[src/rtl/mag_sqrt_engine.sv]
// mag_sqrt_engine: vector magnitude unit.
// Squares N_CH components one per cycle through a single multiplier, sums
// them into an accumulator, then extracts the integer square root one
// result bit per cycle (restoring digit-by-digit method).
// Optional feature macro: MAG_ROUND_EN (round-to-nearest on out_data).
// Without it out_data is floor(sqrt(S)) and no rounding logic is built.
// out_rem is always the floor remainder S - floor(sqrt(S))^2.
module mag_sqrt_engine #(
    parameter  int IN_W      = 8,
    parameter  int N_CH      = 2,
    parameter  int SIGNED_IN = 0,
    localparam int SS_W      = 2*IN_W + $clog2(N_CH),
    localparam int OUT_W     = (SS_W + 1) / 2
) (
    input  logic                   clk,
    input  logic                   rst,
    input  logic                   in_valid,
    output logic                   in_ready,
    input  logic [N_CH*IN_W-1:0]   in_data,
    output logic                   out_valid,
    input  logic                   out_ready,
    output logic [OUT_W-1:0]       out_data,
    output logic [OUT_W:0]         out_rem,
    output logic                   busy
);

    localparam int CH_W  = (N_CH > 1)  ? $clog2(N_CH)  : 1;
    localparam int BC_W  = (OUT_W > 1) ? $clog2(OUT_W) : 1;
    localparam int PAD_W = 2*OUT_W;
    localparam int SQ_W  = 2*IN_W;
    localparam int TR_W  = OUT_W + 3;

    typedef enum logic [1:0] {
        ST_IDLE = 2'd0,
        ST_ACC  = 2'd1,
        ST_ROOT = 2'd2,
        ST_DONE = 2'd3
    } state_t;

    // State and datapath registers with their next-state values
    state_t                 state_q,     state_d;
    logic [N_CH*IN_W-1:0]   in_lat_q,    in_lat_d;
    logic [SS_W-1:0]        acc_q,       acc_d;
    logic [CH_W-1:0]        ch_cnt_q,    ch_cnt_d;
    logic [OUT_W-1:0]       root_q,      root_d;
    logic [OUT_W:0]         rem_q,       rem_d;
    logic [BC_W-1:0]        bit_cnt_q,   bit_cnt_d;
    logic [OUT_W-1:0]       out_data_q,  out_data_d;
    logic [OUT_W:0]         out_rem_q,   out_rem_d;
    logic                   in_ready_q;
    logic                   out_valid_q;
    logic                   busy_q;

    // Datapath intermediates
    logic [IN_W-1:0]        comp_s;
    logic [IN_W-1:0]        mag_s;
    logic [SQ_W-1:0]        sq_s;
    logic [PAD_W-1:0]       acc_pad_s;
    logic [1:0]             pair_s;
    logic [TR_W-1:0]        rem_trial_s;
    logic [TR_W-1:0]        trial_s;
    logic [TR_W-1:0]        diff_s;
    logic [OUT_W-1:0]       root_step_s;
    logic [OUT_W:0]         rem_step_s;
    logic [OUT_W-1:0]       rounded_s;

    // Select the current channel and take its magnitude (absolute value in signed mode)
    always_comb begin
        comp_s = in_lat_q[int'(ch_cnt_q)*IN_W +: IN_W];
        mag_s  = comp_s;
        if ((SIGNED_IN != 0) && comp_s[IN_W-1]) begin
            // Most-negative value wraps to 2^(IN_W-1), which is its correct unsigned magnitude
            mag_s = ~comp_s + {{(IN_W-1){1'b0}}, 1'b1};
        end else begin
            mag_s = comp_s;
        end
        sq_s = SQ_W'(mag_s) * SQ_W'(mag_s);
    end

    // One restoring square-root step: bring down the next radicand bit pair and try root*4+1
    always_comb begin
        acc_pad_s   = PAD_W'(acc_q);
        pair_s      = acc_pad_s[2*int'(bit_cnt_q) +: 2];
        rem_trial_s = {rem_q, pair_s};
        trial_s     = {1'b0, root_q, 2'b01};
        diff_s      = rem_trial_s - trial_s;
        if (rem_trial_s >= trial_s) begin
            root_step_s = {root_q[OUT_W-2:0], 1'b1};
            rem_step_s  = diff_s[OUT_W:0];
        end else begin
            root_step_s = {root_q[OUT_W-2:0], 1'b0};
            rem_step_s  = rem_trial_s[OUT_W:0];
        end
    end

`ifdef MAG_ROUND_EN
    // Round to nearest: sqrt(S) >= r + 0.5 exactly when the floor remainder exceeds r
    always_comb begin
        if (rem_step_s > {1'b0, root_step_s}) begin
            if (&root_step_s) begin
                rounded_s = root_step_s;
            end else begin
                rounded_s = root_step_s + {{(OUT_W-1){1'b0}}, 1'b1};
            end
        end else begin
            rounded_s = root_step_s;
        end
    end
`else
    // Truncating build: the result is the floor root
    always_comb begin
        rounded_s = root_step_s;
    end
`endif

    // Next-state and datapath-update logic for the IDLE/ACC/ROOT/DONE sequence
    always_comb begin
        state_d    = state_q;
        in_lat_d   = in_lat_q;
        acc_d      = acc_q;
        ch_cnt_d   = ch_cnt_q;
        root_d     = root_q;
        rem_d      = rem_q;
        bit_cnt_d  = bit_cnt_q;
        out_data_d = out_data_q;
        out_rem_d  = out_rem_q;
        case (state_q)
            ST_IDLE: begin
                if (in_valid && in_ready_q) begin
                    in_lat_d = in_data;
                    acc_d    = {SS_W{1'b0}};
                    ch_cnt_d = {CH_W{1'b0}};
                    state_d  = ST_ACC;
                end else begin
                    state_d  = ST_IDLE;
                end
            end
            ST_ACC: begin
                acc_d = acc_q + SS_W'(sq_s);
                if (ch_cnt_q == CH_W'(N_CH - 1)) begin
                    root_d    = {OUT_W{1'b0}};
                    rem_d     = {(OUT_W+1){1'b0}};
                    bit_cnt_d = BC_W'(OUT_W - 1);
                    state_d   = ST_ROOT;
                end else begin
                    ch_cnt_d  = ch_cnt_q + {{(CH_W-1){1'b0}}, 1'b1};
                end
            end
            ST_ROOT: begin
                root_d = root_step_s;
                rem_d  = rem_step_s;
                if (bit_cnt_q == {BC_W{1'b0}}) begin
                    out_data_d = rounded_s;
                    out_rem_d  = rem_step_s;
                    state_d    = ST_DONE;
                end else begin
                    bit_cnt_d  = bit_cnt_q - {{(BC_W-1){1'b0}}, 1'b1};
                end
            end
            ST_DONE: begin
                if (out_ready) begin
                    state_d = ST_IDLE;
                end else begin
                    state_d = ST_DONE;
                end
            end
            default: begin
                state_d = ST_IDLE;
            end
        endcase
    end

    // State, datapath and registered-output update with synchronous reset
    always_ff @(posedge clk) begin
        if (rst) begin
            state_q     <= ST_IDLE;
            in_lat_q    <= {(N_CH*IN_W){1'b0}};
            acc_q       <= {SS_W{1'b0}};
            ch_cnt_q    <= {CH_W{1'b0}};
            root_q      <= {OUT_W{1'b0}};
            rem_q       <= {(OUT_W+1){1'b0}};
            bit_cnt_q   <= {BC_W{1'b0}};
            out_data_q  <= {OUT_W{1'b0}};
            out_rem_q   <= {(OUT_W+1){1'b0}};
            in_ready_q  <= 1'b0;
            out_valid_q <= 1'b0;
            busy_q      <= 1'b0;
        end else begin
            state_q     <= state_d;
            in_lat_q    <= in_lat_d;
            acc_q       <= acc_d;
            ch_cnt_q    <= ch_cnt_d;
            root_q      <= root_d;
            rem_q       <= rem_d;
            bit_cnt_q   <= bit_cnt_d;
            out_data_q  <= out_data_d;
            out_rem_q   <= out_rem_d;
            in_ready_q  <= (state_d == ST_IDLE);
            out_valid_q <= (state_d == ST_DONE);
            busy_q      <= (state_d != ST_IDLE);
        end
    end

    assign in_ready  = in_ready_q;
    assign out_valid = out_valid_q;
    assign out_data  = out_data_q;
    assign out_rem   = out_rem_q;
    assign busy      = busy_q;

endmodule

[config.mk]
export PLATFORM = asap7
export DESIGN_NAME = mag_sqrt_engine
export DESIGN_NICKNAME = d
export VERILOG_FILES = /design/src/rtl/mag_sqrt_engine.sv
export SDC_FILE = /design/constraint.sdc
export NUM_CORES = 1
export LEC_CHECK = 0
export BUFFER_PORTS_ARGS = -buffer_cell BUFx2_ASAP7_75t_R
export CORE_MARGIN = 1.5
export CORE_UTILIZATION = 60
export CORNER = WC
export DETAILED_ROUTE_END_ITERATION = 12
export PLACE_DENSITY = 0.78
export SETUP_SLACK_MARGIN = 15.0
export SLEW_MARGIN = 20
export SYNTH_ARGS = -nofsm -noshare
export SYNTH_HDL_FRONTEND = slang
export SYNTH_SLANG_ARGS = --single-unit
[constraint.sdc]
# times in ps, capacitances in fF
create_clock -name clk -period 3590 [get_ports clk]
set_input_delay 538.5 -clock clk [delete_from_list [all_inputs] [get_ports clk]]
set_output_delay 538.5 -clock clk [all_outputs]
set_load 0.5 [all_outputs]
==> results.md, run 1 <==
- Status: finished clean
- Postcts setup bufs: 0
- Async set-reset flop share out of synthesis: 0%
- Starting DRT DRC Count: 197
- HPWL after DPL: 1440 µm
- Vias in the first global route: 6294
- Netlist area before placement: 100.2 µm²
- FP Rows: between 40 and 50
- RSZ-0062 raised after global routing: false
- Post-CTS resize count: 0
- Syn_area_per_cell: 0.1210 µm²
- Vias: around 6800
- Fin crit period: 1356 ps
- Crit path kind: flop to flop
- Worst-path fanout max: 13
- Ports: 42
- Net Sw Frac: 36.57%
- Residual DRC count: 0
- CTS tree: done
- All-Layer GR Usage: 9.094%
- Clock Path Buffers: 2
- Total CTS buffers: 9
- Flop pwr share: 34.7%
- Yosys reg bits: 81
- Die area: 253.4 µm²
- WP data arrival: around 1400 ps
- Routability cong.: 0.5592
- Cell area power density: 682.7 mW/mm²
- First-pass GRT wire length: slightly above 3000 µm
- Internal power: 0.04262 mW
- Largest net degree at the start of global routing: 35
- Max-cap violation count: 0
- Clock Pin Slew Worst Setup and Hold Paths: 44 ps
- CP Data Required Time: 3666 ps
- H-tree depth: 3
- Least-Margin Pin Slew: 248.0 ps
- Setup TNS: 0 ps
- Die X: 15.92 µm
- Syn Nets: 876
- Area Overhead vs Synth: 1.426%
- Antenna Cells: 0
- Net load switching power: between 0.02 and 0.03 mW
- Post-synthesis sequential area ratio: between 20% and 30%
- Final Cycle Share: 37.78%
- Gate power share: 46.3%
- Yosys cell types: 44
- Clk Latency, worst-skew pair: 97 ps
- Routed Antenna Nets: 0
- WHS Path Cells: 2
- CTS Sinks: 81
- Core Util, Final: 62.03%
- Fin. max-slew vios: 0
- Clock share of power: a little under a fifth
- Nets: 850
- Final setup skew: 7.252 ps
- Most frequent CP cell: FAx1
- R2R depth: 19
- Worst path max stage delay: 134 ps
- Clk root buf: BUFx4
- Mapped Cells: 828
- Vias per Instance: 7.575
- Share of cells above drive strength 1: 36.93%
- Worst IR Drop VDD: 0.2182 mV
- CORE AREA: 163.8 µm²
- Endpoints failing hold: 0
- Global route overflow: 0
- IO Port Bufs: 41
- Commonest non-fill, non-tap cell in the layout: INVx1
- Main flop type after synthesis: DFFHQNx1
- Slowest-stage cell, CP: DFFHQNx1
- Max-Slew Margin vs Limit: 22.50%
- CP startpoint kind: flop
- Initial Util: approximately three fifths
- Worst setup EP type: flop
- Most frequent cells in the layout: INVx1 (97), DFFHQNx1 (81), NAND2x1 (59), XNOR2x2 (59), BUFx2 (48)
- Routed wire length per instance: 2.071 µm
- Chip Height: approximately 16 µm
- Routed wire length: 1866 µm
- Maximum clock rate: 0.7373 GHz
- # hold bufs at CTS: 0
- Pre-antenna DRT Iters: 4
- YS warnings: 1
- Critical path cell sequence: INVx1 > AO21x1 > OR2x2 > FAx1 > FAx1 > INVx1 > FAx1 > INVx1 > FAx1 > BUFx2 > BUFx2 > OAI22x1 > AO221x1 > AO222x2 > AO221x1 > OA211x2 > OA211x2 > NOR3x1 > AO211x2
- Hold Path Class: flop to flop
- Leakage: 1371 nW
- Final setup viols: 0
- Worst Hold Slack: 97.38 ps
-- state kept, by name, indices dropped and copies added (netlist names) --
register / flops
in_lat_q: 16
root_q: 9
out_data: 9
rem_q: 10
bit_cnt_q: 4
in_ready: 1
ch_cnt_q: 1
busy: 1
out_valid: 1
acc_q: 17
out_rem: 10
state_q: 2
-- synth_stat cells (3+ instances only) --
master,count,area [µm²]
AND2x2,39,3.412
AND3x1,35,3.062
AND4x1,5,0.5103
AND5x1,4,0.4666
AO211x2,3,0.6998
AO21x1,38,3.324
AO221x1,9,1.312
AO22x1,4,0.5249
AO32x1,6,0.6998
AOI211x1,5,0.8748
AOI21x1,16,1.866
AOI22x1,4,0.5832
BUFx2,78,5.686
BUFx3,5,0.4374
DFFHQNx1,81,23.62
FAx1,28,5.715
INVx1,98,4.287
MAJx2,15,1.968
NAND2x1,59,5.161
NAND3x1,3,0.4811
NOR2x1,46,4.024
NOR3x1,4,0.6415
OA211x2,43,5.016
OA21x2,23,2.347
OA22x2,3,0.4374
OA31x2,5,1.094
OAI21x1,6,0.6998
OAI22x1,12,1.750
OR2x2,27,2.362
OR3x1,35,3.062
OR4x1,8,0.8165
XNOR2x1,3,0.5249
XNOR2x2,59,9.462
XOR2x2,7,1.123
-- final timing paths --
check                                start         end  slack (ps)
worst min register to register  out_rem[1]  out_rem[1]          97
worst max-delay path              ch_cnt_q   acc_q[15]        2234
worst max register to register    ch_cnt_q   acc_q[15]        2234
worst min-delay path            out_rem[1]  out_rem[1]          97
-- kinds of logic (layout without fill, tap and decap cells) --
kind of cell	after synthesis	count (layout)	synth area share, %
simple gates	269	269	24.47
buf+inv	185	164	11.18
compound gates	181	181	22.01
flops	81	81	23.58
xor+xnor	69	69	11.09
fa+ha+maj	43	43	7.671
-- stage by stage --
stage | std cells | total power, mW | setup slack, ps | area [µm²]
5_1_grt | 901 | 0.07148 | 2190 | 101.6
2_1_floorplan | 828 | 0.05482 | 2413 | 100.2
3_5_place_dp | 883 | 0.05653 | 2239 | 99.60
4_1_cts | 899 | 0.06892 | 2238 | 101.4
3_3_place_gp | 881 | 0.05582 | 2276 | 99.36
6_report | 901 | 0.06936 | 2234 | 101.6
-- cell type report --
type                            instances  area [µm²]
Inverter                               98       4.301
Fill cell                             835       62.18
Sequential cell                        81       23.62
Timing Repair Buffer                   50       3.732
Multi-Input combinational cell        562       65.35
Clock inverter                          6      0.8165
Tap cell                               94       2.741
Clock buffer                           10       1.035
-- power by group through the flow --
stage / clock, mW / combinational (mW) / sequential (mW)
6_report: 0.0132 / 0.0321 / 0.0241
3_5_place_dp: 0 / 0.0315 / 0.0250
4_1_cts: 0.0133 / 0.0316 / 0.0241
5_1_grt: 0.0139 / 0.0335 / 0.0241
2_1_floorplan: 0 / 0.0303 / 0.0245
3_3_place_gp: 0 / 0.0308 / 0.0250
-- critical path: cells and delay by family (launching register included) --
family | cells | cell delay (ps)
AO/OA/AOI/OAI | 8 | 473
adder cells (fa/ha/maj) | 4 | 365
buffers and inverters | 5 | 260
flip-flops | 1 | 134
AND/OR/NAND/NOR | 2 | 99
-- layer usage --
metal  wire length (µm)  vias up  GRT usage, %  part of all wire [%]
M2                  721     3738         21.47                    39
M6                    0        0             0                     0
M4                  188       47         2.388                    10
M1                    -     2625             -                     -
M5                   34        2         1.742                   1.8
M7                    0        -             0                     0
M3                  920      413         18.46                    49
(Power assumes the default switching activity.)
==> inputs of run 2 (changes only) <==
ABC_AREA = 1   (was unset)
PLACE_DENSITY = 0.79   (was 0.78)
clock period = 1345 ps   (was 3590 ps; I/O delays follow)
==> run 2 against run 1 <==
  * Critical path depth rose by 3
  * Worst setup slack got worse by 2100 ps
  * Utilization rose by 3.7 points
  * Sequential share of layout area rose by 0.45 points
  * Largest cell class unchanged
  * Clock power rose to 3.9 times the previous value
  * Critical path type unchanged
  * Combinational power rose by 66%
  * Clock-buffer cell count rose by 3
==> results.md, run 2 <==
- Status: finished clean
- Critical path cell sequence: INVx1 > AOI21x1 > INVx1 > NOR2x1 > INVx1 > FAx1 > FAx1 > INVx1 > FAx1 > INVx1 > FAx1 > XNOR2x2 > INVx1 > NAND2x1 > AOI22x1 > NAND2x1 > AOI21x1 > AND2x2 > OAI21x1 > AOI21x1 > OA21x2 > OA21x2
- Delay-heaviest family, CP: adder cells
- Clock Pin Slew Worst Setup and Hold Paths: 41 ps (-3 ps)
- Area Overhead vs Synth: 6.464%
- Clock Path Buffers: 2 (unchanged)
- Die area: 239.9 µm² (-5.3%)
- Pre-antenna DRT Iters: 4 (unchanged)
- First-pass GRT wire length: 2831 µm (-6.2%)
- Vias in the first global route: 6221 (-1.2%)
- Vias: 6337 (-7.2%)
- Routed wire length per instance: 1.810 µm (-13%)
- FP Rows: 45 (-4.3%)
- Antenna Cells: 0 (unchanged)
- Post-CTS resize count: 0 (unchanged)
- Synth cell count leaders: INVx1 (148), DFFHQNx1 (81), NOR2x1 (79), NAND2x1 (76), OA21x2 (63)
- CORE AREA: 151.6 µm² (-7.5%)
- Ports: 42 (unchanged)
- Share of cells above drive strength 1: 30.59% (-6.3 points)
- Routability cong.: 0.5720 (+2.3%)
- Worst Hold Slack: 98.99 ps (+1.615 ps)
- Worst setup EP type: flop
- Fin crit period: 1215 ps (-141.3 ps)
- Commonest non-fill, non-tap cell in the layout: INVx1
- Final Cycle Share: 90.34% (+53 points)
- Hold Path Class: flop to flop
- WP buf/inv: 6 (+1)
- Biggest regs: acc_q x17, in_lat_q x16
- Initial Util: 61.76% (+0.60 points)
- Pre-CTS setup slack: 141.4 ps (-2098 ps)
- R2R depth: 22 (+3)
- Worst path max stage delay: 132 ps (about the same)
- Cell area power density: 1684 mW/mm² (+150%)
- All-Layer GR Usage: 8.773% (-0.32 points)
- Setup TNS: 0 ps (unchanged)
- CP startpoint: ch_cnt_q
- Worst IR Drop VDD: 0.6703 mV (+210%)
- Crit path kind: flop to flop
- WHS Path Cells: 2 (unchanged)
- Post-synthesis sequential area ratio: 25.23% (+1.7 points)
- Max-cap violation count: 0 (unchanged)
- Area contributors post-synth: DFFHQNx1 (25%), NOR2x1 (7.4%), NAND2x1 (7.1%)
- Main flop type after synthesis: DFFHQNx1
- Fin. max-slew vios: 0 (unchanged)
- IO Port Bufs: 41 (unchanged)
- Clk root buf: BUFx4
- Die X: 15.49 µm (-2.7%)
- CTS Sinks: 81 (unchanged)
- RSZ-0062 raised after global routing: false
- Mapped Cells: 812 (-1.9%)
- Routed wire length: 1678 µm (-10%)
- Yosys top cell area share: 25.23% (+1.7 points)
- Worst-path fanout max: 9 (-4)
- Syn Nets: 860 (-1.8%)
- Most frequent cells in the layout: INVx1 (147), DFFHQNx1 (81), NOR2x1 (79), NAND2x1 (76), OA21x2 (63)
- # hold bufs at CTS: 0 (unchanged)
- Most frequent CP cell: INVx1
- Residual DRC count: 0 (unchanged)
- Final setup viols: 0 (unchanged)
- Starting DRT DRC Count: 204 (+3.6%)
- Global route overflow: 0 (unchanged)
- Final worst slack: 129.9 ps (-2104 ps)
- Cell taking the most area after synthesis: DFFHQNx1
- Postcts setup bufs: 0 (unchanged)
- Hold path start: out_rem[3]
- CTS tree: done
- R2r startpoint: ch_cnt_q
- Routed Antenna Nets: 0 (unchanged)
- Chip Height: 15.49 µm (-2.7%)
- HPWL after DPL: 1375 µm (-4.5%)
- CP Data Required Time: 1421 ps (-2246 ps)
- Largest register FFs: 17 (unchanged)
- Clk Latency, worst-skew pair: 98 ps (about the same)
- Biggest register: acc_q
- R2r setup slk: 130 ps (-2104 ps)
- Netlist area before placement: 93.60 µm² (-6.6%)
- Max-Slew Margin vs Limit: 29.70% (+7.2 points)
- Syn_area_per_cell: 0.1153 µm² (-4.7%)
- Total CTS buffers: 9 (unchanged)
- WP data arrival: 1291 ps (-142 ps)
- H-tree depth: 3 (unchanged)
- Endpoints failing hold: 0 (unchanged)
- Cell with the most instances after synthesis: INVx1
- Least-Margin Pin Slew: 224.9 ps (-23.05 ps)
- Yosys cell types: 38 (-14%)
- Leakage: 1396 nW (+1.8%)
- Nets: 880 (+3.5%)
- CP Depth: 22 (+3)
- Largest net degree at the start of global routing: 51 (+46%)
- Vias per Instance: 6.836 (-9.8%)
- Async set-reset flop share out of synthesis: 0% (unchanged)
- Yosys reg bits: 81 (unchanged)
- Final setup skew: 8.517 ps (+1.265 ps)
- YS warnings: 1 (unchanged)
- CP startpoint kind: flop
- Maximum clock rate: 0.8230 GHz (+12%)
- Slowest-stage cell, CP: DFFHQNx1
- Fillers: 816 (-2.3%)
## run 2: cell types whose count changed after synthesis, sizes merged, moves of 30 or more
cell,before,now
XNOR2,62,8
INV,98,151
BUF,87,40
OA21,23,63
AOI21,16,55
NOR2,46,80
AND3,35,5
OA211,43,13
## run 2: where the power goes
part	internal [mW]	leakage, nW	switching [mW]
sequential	0.0603	207	0.00239
clock	0.0293	52.0	0.0222
combinational	0.0223	1140	0.0300
## run 2: path summary, 6_finish.rpt
kind / endpoint
setup / recovery: acc_q[14]
hold / removal: out_rem[3]
setup reg to reg: acc_q[14]
hold reg to reg: out_rem[3]
## run 2: cells by family after synthesis
family / count (synthesis) / synth area share [%]
flops: 81 / 25.23
buf+inv: 191 / 10.79
compound gates: 228 / 26.56
simple gates: 237 / 23.35
xor+xnor: 44 / 7.539
fa+ha+maj: 31 / 6.526
## run 2: layout make-up
type / instances / area (µm²) / share of cell area (%)
timing repair buffer: 49 / 3.732 / 3.745
multi-input combinational: 540 / 59.88 / 60.09
inverter: 151 / 6.707 / 6.730
clock inverter: 3 / 0.7436 / 0.7462
tap: 90 / 2.624 / 2.634
clock buffer: 13 / 2.347 / 2.356
sequential: 81 / 23.62 / 23.70
## run 2: stage by stage
step	util, %	instances	power (mW)	instance area, µm²
after floorplan	-	812	0.1145	93.60
final	65.75	927	0.1678	99.65
after global placement	63.51	909	0.1177	96.26
after global routing	65.75	927	0.1729	99.65
after detailed placement	63.51	909	0.1185	96.26
after CTS	65.55	925	0.1681	99.35
## run 2: per-layer routing
layer	track usage, %	wire length (µm)	up-vias
M1	-	-	2545
M3	19.63	907	268
M7	0	0	-
M6	0	0	0
M5	2.511	58	0
M4	2.037	123	50
M2	17.95	588	3474
## run 2: worst register-to-register path: cells and delay by family (launching register included)
kind            cells  stage delay (ps)
compound gates      7              221
fa+ha+maj           4              361
xor+xnor            1               70
simple gates        4              153
buf+inv             6              258
flops               1              132
